--- config.mk ---
export PLATFORM = ihp-sg13g2
export DESIGN_NAME = booth_mult
export DESIGN_NICKNAME = d
export VERILOG_FILES = /design/src/rtl/booth_mult.sv
export SDC_FILE = /design/constraint.sdc
export NUM_CORES = 1
export LEC_CHECK = 0
export CAP_MARGIN = 20
export CORE_UTILIZATION = 65
export DETAILED_ROUTE_END_ITERATION = 7
export DONT_BUFFER_PORTS = 1
export PLACE_DENSITY = 0.86
export RECOVER_POWER = 25
export SYNTH_ARGS = -nofsm -noshare
export SYNTH_HDL_FRONTEND = slang
export SYNTH_SLANG_ARGS = --single-unit
--- constraint.sdc ---
create_clock -name clk -period 2.93 [get_ports clk]
set_input_delay 0 -clock clk [delete_from_list [all_inputs] [get_ports clk]]
set_output_delay 0 -clock clk [all_outputs]
set_load 0.02 [all_outputs]
--- src/rtl/booth_mult.sv ---
// Radix-2 Booth 6x6 signed multiplier: result 6 clk edges after load, load restarts at any time.
// Also a free-running clk/2^DIV_BITS divider; BOOTH_PRODUCT_HOLD_EN registers product at completion.
module booth_mult #(
  parameter int DIV_BITS = 4
) (
  input  logic        clk,
  input  logic        rst,
  input  logic        load,
  input  logic [5:0]  a,
  input  logic [5:0]  b,
  output logic        slow_clk,
  output logic [11:0] product
);

  logic [6:0]          acc;
  logic [5:0]          mplr;
  logic [6:0]          mcand;
  logic                q_1;
  logic [2:0]          cnt;
  logic [DIV_BITS-1:0] div_cnt;

  logic [6:0]          sum;
  logic [6:0]          acc_nxt;
  logic [5:0]          mplr_nxt;

  // Seven-bit accumulator keeps A-M exact when the multiplicand is -32.
  always_comb begin
    sum = acc;
    case ({mplr[0], q_1})
      2'b01:   sum = acc + mcand;
      2'b10:   sum = acc - mcand;
      default: sum = acc;
    endcase
    acc_nxt  = {sum[6], sum[6:1]};
    mplr_nxt = {sum[0], mplr[5:1]};
  end

  always_ff @(posedge clk or negedge rst) begin
    if (!rst) begin
      acc   <= '0;
      mplr  <= '0;
      mcand <= '0;
      q_1   <= 1'b0;
      cnt   <= '0;
    end else if (load) begin
      acc   <= '0;
      mplr  <= b;
      mcand <= {a[5], a};
      q_1   <= 1'b0;
      cnt   <= 3'd6;
    end else if (cnt != 3'd0) begin
      acc   <= acc_nxt;
      mplr  <= mplr_nxt;
      q_1   <= mplr[0];
      cnt   <= cnt - 3'd1;
    end
  end

  always_ff @(posedge clk or negedge rst) begin
    if (!rst) begin
      div_cnt <= '0;
    end else begin
      div_cnt <= div_cnt + {{(DIV_BITS-1){1'b0}}, 1'b1};
    end
  end

  assign slow_clk = div_cnt[DIV_BITS-1];

`ifdef BOOTH_PRODUCT_HOLD_EN
  logic [11:0] prod_r;

  // Captured on the final step so the output never shows partial sums.
  always_ff @(posedge clk or negedge rst) begin
    if (!rst) begin
      prod_r <= '0;
    end else if (!load && cnt == 3'd1) begin
      prod_r <= {acc_nxt[5:0], mplr_nxt};
    end
  end

  assign product = prod_r;
`else
  assign product = {acc[5:0], mplr};
`endif

endmodule

== Word level (Yosys, flattened, before mapping) ==
Cells that the tools add are included.
Word-level totals
  register bits after elaboration: 27
  bits of input ports: 15
  logic and storage cells: 23
Cells by class
  add/sub/neg operators: 4
  equal/unequal tests: 2
  mux-type cells: 9
  reductions and logical operators: 2
Operators with widths (number)
  $mux 7: 2
  $pmux 7 s2: 1
  $mux 6: 2
  $add 7x7->7: 1
  $sub 7x7->7: 1
  $mux 3: 2
  $add 4x1->4 const B: 1
  $reduce_bool 3->1: 1
  $sub 3x1->3 const B: 1
  $eq 2x1->1 const B: 1
  $eq 2x2->1 const B: 1
  $mux 1: 2
  $reduce_bool 2->1: 1

== Longest topological paths before layout ==
Gate-level depths: netlist of the first run.
  word-level depth: 4
  gate-level depth with buffers: 9
  mapped depth without buffers: 8

== Worst setup path after synthesis of the first run ==
No wires, ideal clock.
  path type: register to register
  start point: register mplr[0]
  end point: register acc[3]
  data arrival time: 1.478 ns
  required time: 2.804 ns
  slack: 1.326 ns
  stages on the path, launching flop included: 10
  clock period less this slack: 1.604 ns
  cell sequence: dfrbpq_1 -> nor2b_2 -> buf_8 -> nor2_2 -> a221oi_1 -> a21oi_1 -> o21ai_1 -> nor3_1 -> nor4_2 -> a21oi_1
On the way
  cells in the longest elaborated chain, start to end: 4
Ends and longest elaborated chain
  from (decl): RTL line 16  | logic [5:0] mplr;
  from (signal assigned): RTL line 53  | mplr <= mplr_nxt;
  $eq 2x2->1 or $eq 2x1->1 (tied branches): RTL line 29  | case ({mplr[0], q_1})
  $pmux 7 s2 (*): RTL line 29
  $mux 7 (*): RTL line 51  | end else if (cnt != 3'd0) begin
  $mux 7 (*): RTL line 45  | end else if (load) begin
  to (signal assigned): RTL line 52  | acc <= acc_nxt;
  to (decl): RTL line 15  | logic [6:0] acc;
Mark *: on every way between the ends. The rest lies on a longest branch, timed or not. The select of a mux whose other input is x is not followed.
A chain may end at the register's enable or synchronous reset.

== Worst setup path in the final report of the first run ==
Ends and elaborated chain as after synthesis.

==> results.cfg, run 1 <==
[global_routing]
grt_pass1_vias = 1357
grt_pass1_wl_um = 8769
grt_overflow = 0
antenna_found_initial = 0
grt_use_total_pct = 7.484
grt_max_degree = 32

[logic_synthesis]
yosysSeqAreaShare_pct = 44.43
netlist_instances = 196
yosys_most_used_dff = dfrbpq_1
synth_xor_area_share_pct = 4.557
yosys.area.top_type = dfrbpq_1
yosys-top-cells-area = dfrbpq_1, o21ai_1, a21oi_1, nand2_1, nor2_1
yosysTopAreaCellShare_pct = 44.43
synth_comb_area_leader = simple AND/OR/NAND/NOR gates
syn_nets = 211
synth_area_mm2 = 0.002867
yosys.cell_types.count = 29
ys.warnings.count = 1
synth_compound_area_share_pct = 18.99
synth_simple_gate_area_share_pct = 25.70
ys_ff_latch = 26
synth.avg_cell_area_um2 = 14.63
synth_mux_area_share_pct = 1.899

[floorplan]
num_tap_cells = 0
coreArea_mm2 = 0.004226
ioPinCount = 28
fp.dieArea_mm2 = 0.01028
row_count = 17
die_w_um = 101.4
initial_core_util_pct = 67.84
die_h_um = 101.4

[worst_setup_path]
crit_chain = nor2b_2, buf_1, a21oi_1, xnor2_1, o21ai_1, o21ai_1, nor4_1, nor4_2, a21oi_1
slowest_delay_ps = 300
r2r_end = acc[3]$_DFFE_PN0P_
slowest_stage = dfrbpq_1
cp.buffers_inverters = 1
r2r-start = mplr[0]$_DFFE_PN0P_
endpoint_kind = flip-flop
r2r_setup_slack_ps = 1040
worstPathMaxFanout = 8
critPathRequiredTime_ps = 3010
cpLargestDelayFamily = compound AO/OA/AOI/OAI gates
cp.arrival_ps = 1970
rr_worst_depth = 9
critical_path_class = reg -> reg
critPathLaunchType = flip-flop

[detailed_routing]
routed_via_density = 7.054
postRouteAntennaNets = 0
wire_per_inst_um = 25.13
drtIter0Drc = 113
routed_wl_um = 5605
vias = 1573
post-route-drc-count = 0
drt_first_pass_iters = 4

[finish]
insertedDiodeCount = 0
multi_input_area_mm2 = 0.001466
seq_area_mm2 = 0.001274
syn_to_final_growth_pct = 10.89
drive_gt1_share_pct = 3.587
final_area_mm2 = 0.003179
fillers = 185
finalNetCount = 238

[sta]
slew_violations = 0
max_slew.worst_pin.slew_ps = 471.2
skew_ps = 4.974
fmax_mhz = 529.6
min_period_ps = 1888
hold_violations = 0
max-slew-margin-rel_pct = 81.21
tns_ps = 0
setup_viol = 0
fin_hold_ws_ps = 259.8
min_period_over_period_pct = 64.45
drv_fanout = 0
rsz0062_at_grt = no

[clock_network]
clock_path_buffers = 2
clkLatencyLatePin_ps = 210
cts_tree = built
cts-buffers-inserted = 5
htreeDepth = 2
clock_sinks = 26
clock-root-buffer = buf_2
clkTransAtPathRegs_ps = 70
cts_resized = 0

[power_and_ir_drop]
total_power_mw = 0.9188
p_leak_nw = 84.72
peakVddDrop_mv = 2.176
p_per_area_mw_per_mm2 = 289.1

[worst_hold_path]
holdPathEnd = mplr[4]$_DFFE_PN0P_
hp-start = b[4]
hold_class = in -> reg
holdPathStages = 3

[place]
gp_congestion = 0.5066
place_area_mm2 = 0.002829
place_hpwl_um = 3738
port_buffers = 0

[run_status]
status = finished clean

[run]
drv_cap = 0
==> report_power, final <==
part	switching, mW	internal [mW]
sequential	0.0590	0.527
combinational	0.131	0.0945
clock	0.0708	0.0364
total	0.261	0.658
==> cells in the final DEF, fill, tap and decap left out <==
cell type	n
xor2_1	4
nor2b_2	1
nand2b_1	2
a22oi_1	1
nand3b_1	1
or2_1	2
dfrbpq_1	26
o21ai_1	31
or3_1	2
xnor2_1	5
and4_1	2
a21o_1	3
dlygate4sd3_1	14
nor3_1	12
nor4_2	1
a221oi_1	1
nand2_1	21
nor2_1	15
nor2b_1	1
and2_1	7
mux2_1	3
nand3_1	6
nand4_1	4
and3_1	2
nor4_1	2
nor2_2	1
a21oi_1	22
inv_1	13
buf_2	5
buf_1	13
==> worst max-delay path by stage <==
| stage | end | cells after the start | startpoint |
|---|---|---|---|
| 5_1_grt | acc[3]$_DFFE_PN0P_ | 9 | mplr[0]$_DFFE_PN0P_ |
| 3_5_place_dp | acc[3]$_DFFE_PN0P_ | 9 | mplr[0]$_DFFE_PN0P_ |
| 6_report | acc[3]$_DFFE_PN0P_ | 9 | mplr[0]$_DFFE_PN0P_ |
| 2_1_floorplan | acc[3]$_DFFE_PN0P_ | 9 | mplr[0]$_DFFE_PN0P_ |
| 4_1_cts | acc[4]$_DFFE_PN0P_ | 9 | mplr[0]$_DFFE_PN0P_ |
| 3_3_place_gp | acc[4]$_DFFE_PN0P_ | 9 | mplr[0]$_DFFE_PN0P_ |
==> cells by family (layout without fill, tap and decap cells) <==
| kind of cell | after synthesis | count (layout) |
|---|---|---|
| multiplexers | 3 | 3 |
| XOR/XNOR | 9 | 9 |
| buffers and inverters | 18 | 45 |
| AND/OR/NAND/NOR | 82 | 82 |
| AO/OA/AOI/OAI | 58 | 58 |
| flip-flops | 26 | 26 |
==> through the flow <==
stage | std cells | setup WS (ps) | utilization (%)
after floorplan | 196 | 1326 | -
after global placement | 193 | 1207 | 66.94
after detailed placement | 193 | 1131 | 66.94
after CTS | 214 | 1106 | 73.68
after global routing | 223 | 915.2 | 75.23
final | 223 | 1042 | 75.23
==> metal layers <==
metal	vias up	track usage (%)	wire [um]
Metal1	762	-	-
Metal2	724	20.95	2984
Metal4	0	0.2349	360
Metal3	87	10.29	2260
Metal5	-	0	0
==> worst min-delay path: stages <==
cell and delay, ps:
dlygate4sd3_1 360, nand2_1 40, o21ai_1 40
==> cell type report <==
type / instances / area share [%]
multi-input cells: 152 / 46.12
clock inverters: 2 / 0.3425
clock buffers: 5 / 1.427
repair buffers: 27 / 10.16
inverters: 11 / 1.884
flip-flops and latches: 26 / 40.07
==> timing repair <==
item                                   4_1_cts  5_1_grt
setup buffers                                0        0
hold buffers                                14        0
endpoints found under the hold margin       48        0
==> state kept, by name, indices dropped and copies added (netlist names) <==
signal	count
acc	6
cnt	3
div_cnt	4
mcand	6
mplr	6
q_1	1
==> cell usage after synthesis, types with 2 or more instances <==
library cell  instances
a21o_1                3
a21oi_1              22
and2_1                7
and3_1                2
and4_1                2
buf_1                 6
dfrbpq_1             26
inv_1                11
mux2_1                3
nand2_1              21
nand2b_1              2
nand3_1               6
nand4_1               4
nor2_1               15
nor3_1               12
nor4_1                2
o21ai_1              31
or2_1                 2
or3_1                 2
xnor2_1               5
xor2_1                4
(Power assumes the default switching activity.)
==> run 2, diff against run 1 <==
--- a/config.mk
+++ b/config.mk
@@ -6,10 +6,10 @@
 export NUM_CORES = 1
 export LEC_CHECK = 0
 export CAP_MARGIN = 20
-export CORE_UTILIZATION = 65
+export CORE_UTILIZATION = 56
 export DETAILED_ROUTE_END_ITERATION = 7
 export DONT_BUFFER_PORTS = 1
-export PLACE_DENSITY = 0.86
+export PLACE_DENSITY = 0.79
 export RECOVER_POWER = 25
 export SYNTH_ARGS = -nofsm -noshare
 export SYNTH_HDL_FRONTEND = slang
==> constraint.sdc (replaced) <==
create_clock -name clk -period 1.6 [get_ports clk]
set_input_delay 0 -clock clk [delete_from_list [all_inputs] [get_ports clk]]
set_output_delay 0 -clock clk [all_outputs]
set_load 0.02 [all_outputs]
==> run 2 against run 1 <==
Clock-buffer cell count is 1 higher. Cell count grew 12%. Critical path depth up 1. Routed wire length up 6.0%. Non-clock buffer count rose by 26. Setup slack lost 970 ps. Clock skew is 2.1 ps lower. Fmax rose by 23%. Sequential share of layout area fell by 2.9 points. Flip-flop and latch count unchanged. Hold slack better by 12 ps. Via count rose by 4.1%. Largest cell class unchanged. Largest power group unchanged. Highest routed layer unchanged.
==> results.cfg, run 2 (synthesis results as in run 1) <==
[detailed_routing]
routed_via_density = 6.548
wirelength_metal2_um = 2975
drtIter0Drc = 167
routed_wl_um = 5943
wire_per_inst_um = 23.77
post-route-drc-count = 0
metal3_length_um = 2532
drt_first_pass_iters = 4
postRouteAntennaNets = 0
vias = 1637
dr_wl_metal4_um = 435

[clock_network]
clkLatencyLatePin_ps = 200
clock_sinks = 26
clock_path_buffers = 2
cts_tree = built
clock-root-buffer = buf_4
clkTransAtPathRegs_ps = 50
cts-buffers-inserted = 5
htreeDepth = 2

[finish]
reg_top3 = acc (6), mcand (6), mplr (6)
finalNetCount = 264
final_area_mm2 = 0.003442
syn_to_final_growth_pct = 20.06
layout_common_cells = buf_1, o21ai_1, dfrbpq_1
utilization_pct = 71.21
insertedDiodeCount = 0
final_common_cell = buf_1
drive_gt1_share_pct = 8.000

[sta]
min_period_over_period_pct = 95.58
fmax_mhz = 653.9
max-slew-margin-rel_pct = 90.28
fin_hold_ws_ps = 271.6
rsz0062_at_grt = yes
drv_fanout = 0
max_slew.worst_pin.slew_ps = 243.7
slew_violations = 0
skew_ps = 2.862
setup_viol = 0
hold_violations = 0
min_period_ps = 1529

[power_and_ir_drop]
seqPwrFrac_pct = 58.6
power.internal_mw = 1.313
peakVddDrop_mv = 4.308
switchingPower_mw = 0.5156
p_comb_share_pct = 26.6
p_leak_nw = 105.7
switching_share_pct = 28.20
p_per_area_mw_per_mm2 = 531.3
p_clk_share_pct = 14.8

[worst_hold_path]
hold_class = in -> reg
holdPathStages = 3

[floorplan]
ioPinCount = 28
row_count = 18
initial_core_util_pct = 59.31
die_w_um = 106.6
fp.dieArea_mm2 = 0.01135
num_tap_cells = 0
coreArea_mm2 = 0.004834
die_h_um = 106.6

[place]
place_hpwl_um = 3898
gp_congestion = 0.5266
place_area_mm2 = 0.002908
port_buffers = 0

[global_routing]
grt_max_degree = 32
grt_overflow = 0
antenna_found_initial = 0
grt_use_total_pct = 7.129
grt_pass1_vias = 1529
grt_pass1_wl_um = 8992

[worst_setup_path]
rr_worst_depth = 10
worstPathMaxFanout = 4
critPathRequiredTime_ps = 1660
critical_path_class = reg -> reg
endpoint_kind = flip-flop
cp.arrival_ps = 1590
critPathLaunchType = flip-flop

[run]
drv_cap = 0

[run_status]
status = finished clean
==> run 2: changes by cell type in the layout (fill, tap and decap cells not counted), sizes merged <==
| cell | delta |
|---|---|
| buf | +27 |
==> run 2: final timing paths <==
check	endpoint	slack (ps)	startpoint
worst max-delay path	acc[4]$_DFFE_PN0P_	70	mplr[0]$_DFFE_PN0P_
worst min-delay path	mcand[5]$_DFFE_PN0P_	270	a[5]
worst max register to register	acc[4]$_DFFE_PN0P_	70	mplr[0]$_DFFE_PN0P_
worst min register to register	div_cnt[1]$_DFF_PN0_	290	div_cnt[1]$_DFF_PN0_
max in group asynchronous	mplr[2]$_DFFE_PN0P_	600	rst
min in group asynchronous	acc[5]$_DFFE_PN0P_	430	rst
==> run 2: timing repair <==
| item | 4_1_cts | 5_1_grt |
|---|---|---|
| resized for setup | 0 | 7 |
| setup endpoints to repair | 3 | 4 |
| hold buffers | 14 | 0 |
| cloned | 0 | 0 |
| setup buffers | 3 | 13 |
| endpoints found under the hold margin | 48 | 0 |
| pin swaps | 2 | 10 |
==> run 2: final cells by class <==
cell class,count,area [um2]
multi-input cells,152,1491
clock inverters,2,10.89
repair buffers,53,517.1
inverters,11,61.69
clock buffers,6,79.83
fillers,238,1392
flip-flops and latches,26,1281
==> run 2: metal layers <==
metal / part of all wire (%) / vias to the layer above / global-route usage [%]
Metal5: 0 / - / 0
Metal3: 43 / 79 / 10.87
Metal2: 50 / 742 / 18.02
Metal1: - / 816 / -
Metal4: 7.3 / 0 / 0.5645
==> run 2: power groups by stage <==
stage / clock network, mW / logic [mW] / registers (mW)
after global routing: 0.303 / 0.534 / 1.08
after CTS: 0.276 / 0.443 / 1.07
after floorplan: 0 / 0.310 / 1.07
after detailed placement: 0 / 0.388 / 1.08
final: 0.270 / 0.487 / 1.07
after global placement: 0 / 0.369 / 1.08
==> run 2: stage by stage <==
| step | setup WS, ps | std cells | power [mW] | setup TNS [ps] |
|---|---|---|---|---|
| floorplan | 38.60 | 196 | 1.375 | 0 |
| global route | -42.90 | 250 | 1.919 | -48.51 |
| detailed placement | -104.5 | 203 | 1.470 | -228.3 |
| finish | 70.66 | 250 | 1.829 | 0 |
| CTS | 3.657 | 228 | 1.790 | 0 |
| global placement | 70.03 | 203 | 1.446 | 0 |
==> run 2: worst max-delay path, stage by stage (launching register included) <==
cell and delay (ps):
dfrbpq_2 210, nor2b_2 150, nor2_2 50, a221oi_1 160, buf_2 130, buf_1 80
a21oi_2 80, o21ai_1 140, and4_1 200, o21ai_1 70, nor4_1 130
==> run 3, diff against run 2 <==
--- a/config.mk
+++ b/config.mk
@@ -7,6 +7,7 @@
 export LEC_CHECK = 0
 export CAP_MARGIN = 20
 export CORE_UTILIZATION = 56
+export CTS_BUF_LIST = sg13g2_buf_16
 export DETAILED_ROUTE_END_ITERATION = 7
 export DONT_BUFFER_PORTS = 1
 export PLACE_DENSITY = 0.79
@@ -14,3 +15,4 @@
 export SYNTH_ARGS = -nofsm -noshare
 export SYNTH_HDL_FRONTEND = slang
 export SYNTH_SLANG_ARGS = --single-unit
+export TNS_END_PERCENT = 5
==> run 3 against run 2 <==
Register-to-register slack about the same. Clock skew fell by 2.4 ps. Flip-flop and latch count unchanged. Total power up 22%. Global-route usage is 0.47 points higher. Routed wire length grew 6.0%. Critical endpoint is now acc[2]$_DFFE_PN0P_.
==> results.cfg, run 3 (synthesis results as in run 1) <==
[run_status]
status = finished clean

[floorplan]
die_w_um = 106.6
row_count = 18
fp.dieArea_mm2 = 0.01135
die_h_um = 106.6
ioPinCount = 28
num_tap_cells = 0
coreArea_mm2 = 0.004834
initial_core_util_pct = 59.31

[worst_setup_path]
cp.arrival_ps = 1550
worstPathMaxFanout = 4
r2r_setup_slack_ps = 60
critPathLaunchType = flip-flop
critPathRequiredTime_ps = 1610
rr_worst_depth = 10
crit_chain = nor2b_2, nor2_2, a221oi_1, buf_2, buf_1, a21o_1, a22oi_1, nor3_1, mux2_1, a21oi_1
cpLargestDelayFamily = compound AO/OA/AOI/OAI gates
slowest_delay_ps = 200
r2r_end = acc[2]$_DFFE_PN0P_
critical_path_class = reg -> reg
cp.buffers_inverters = 2
r2r-start = mplr[0]$_DFFE_PN0P_
slowest_stage = dfrbpq_2
endpoint_kind = flip-flop

[global_routing]
antenna_found_initial = 0
grt_pass1_vias = 1554
grt_max_degree = 28
grt_pass1_wl_um = 9374
grt_overflow = 0
grt_use_total_pct = 7.598

[power_and_ir_drop]
power.internal_mw = 1.657
p_clk_share_pct = 29.4
p_comb_share_pct = 22.2
total_power_mw = 2.232
p_per_area_mw_per_mm2 = 622.5
switching_share_pct = 25.75
seqPwrFrac_pct = 48.4
p_leak_nw = 103.4
switchingPower_mw = 0.5747
peakVddDrop_mv = 4.139

[finish]
multi_input_area_mm2 = 0.001491
final_area_mm2 = 0.003585
syn_to_final_growth_pct = 25.06
seq_area_mm2 = 0.001281
utilization_pct = 74.17
fillers = 221
finalNetCount = 261
insertedDiodeCount = 0
layout_common_cells = o21ai_1, buf_1, dfrbpq_1
drive_gt1_share_pct = 8.907
reg_top3 = acc (6), mcand (6), mplr (6)

[detailed_routing]
metal3_length_um = 2670
drtIter0Drc = 145
highest_layer = Metal4
wirelength_metal2_um = 3171
wire_per_inst_um = 25.49
drt_first_pass_iters = 4
dr_wl_metal4_um = 455
routed_via_density = 6.765
post-route-drc-count = 0
vias = 1671
postRouteAntennaNets = 0
routed_wl_um = 6297

[place]
place_area_mm2 = 0.002908
place_hpwl_um = 3898
gp_congestion = 0.5266
place_ws_ps = -104.5
port_buffers = 0

[sta]
min_period_over_period_pct = 96.34
drv_fanout = 0
fmax_mhz = 648.7
rsz0062_at_grt = yes
hold_violations = 0
min_period_ps = 1541
skew_ps = 0.4291
max_slew.worst_pin.slew_ps = 247.2
setup_viol = 0
max-slew-margin-rel_pct = 90.14
tns_ps = 0
fin_ws_ps = 58.55
slew_violations = 0

[clock_network]
clkLatencyLatePin_ps = 140
clock_sinks = 26
clock_path_buffers = 2
cts_tree = built
clkTransAtPathRegs_ps = 20
htreeDepth = 2
clock-root-buffer = buf_16
cts-buffers-inserted = 5

[worst_hold_path]
holdPathStages = 1
holdPathEnd = mcand[2]$_DFFE_PN0P_
hold_class = in -> reg
hp-start = load

[run]
drv_cap = 0
run 3: changes by cell type in the layout (fill, tap and decap cells not counted), sizes merged:
cell,delta
buf,-5
inv,+1
dlygate4sd3,+1
run 3: how the worst max path moves through the flow:
stage / from / end / slack [ps] / cells after the start
final: mplr[0]$_DFFE_PN0P_ / acc[2]$_DFFE_PN0P_ / 60 / 10
after CTS: mcand[0]$_DFFE_PN0P_ / acc[4]$_DFFE_PN0P_ / 8 / 8
after detailed placement: mcand[0]$_DFFE_PN0P_ / acc[3]$_DFFE_PN0P_ / -100 / 8
after global placement: q_1$_DFFE_PN0P_ / acc[4]$_DFFE_PN0P_ / 70 / 8
after global routing: q_1$_DFFE_PN0P_ / acc[4]$_DFFE_PN0P_ / -30 / 9
after floorplan: mplr[0]$_DFFE_PN0P_ / acc[3]$_DFFE_PN0P_ / 40 / 9
run 3: cell type report:
type / instances / area share (%)
clock inverters: 3 / 0.4555
flip-flops and latches: 26 / 35.73
inverters: 11 / 1.771
repair buffers: 50 / 14.12
multi-input cells: 152 / 41.60
clock buffers: 5 / 6.326
run 3: worst reg2reg max path: stages, from the launching register on:
cell and delay (ps):
dfrbpq_2 200, nor2b_2 150, nor2_2 50, a221oi_1 160, buf_2 130, buf_1 100
a21o_1 140, a22oi_1 70, nor3_1 140, mux2_1 200, a21oi_1 70
run 3: per-stage QoR:
| step | hold slack (ps) | std cells |
|---|---|---|
| after floorplan | 97.01 | 196 |
| after global placement | 66.53 | 203 |
| after detailed placement | 71.66 | 203 |
| after CTS | 5.719 | 228 |
| after global routing | 2.609 | 247 |
| final | 12.58 | 247 |
run 3: repair_timing:
action / 4_1_cts / 5_1_grt
setup endpoints to repair: 3 / 4
resized for setup: 0 / 8
setup buffers: 3 / 10
endpoints found under the hold margin: 45 / 1
pin swaps: 2 / 9
hold buffers: 14 / 1
run 3: power by group through the flow:
stage,Clock [mW],Combinational (mW),Sequential [mW]
after CTS,0.666,0.444,1.08
after global placement,0,0.369,1.08
after floorplan,0,0.310,1.07
after global routing,0.697,0.544,1.09
final,0.656,0.496,1.08
after detailed placement,0,0.388,1.08
run 3: routing by layer:
layer | global-route usage [%] | up-vias
Metal1 | - | 810
Metal2 | 19.58 | 771
Metal3 | 11.29 | 90
Metal4 | 0.6079 | 0
Metal5 | 0 | -
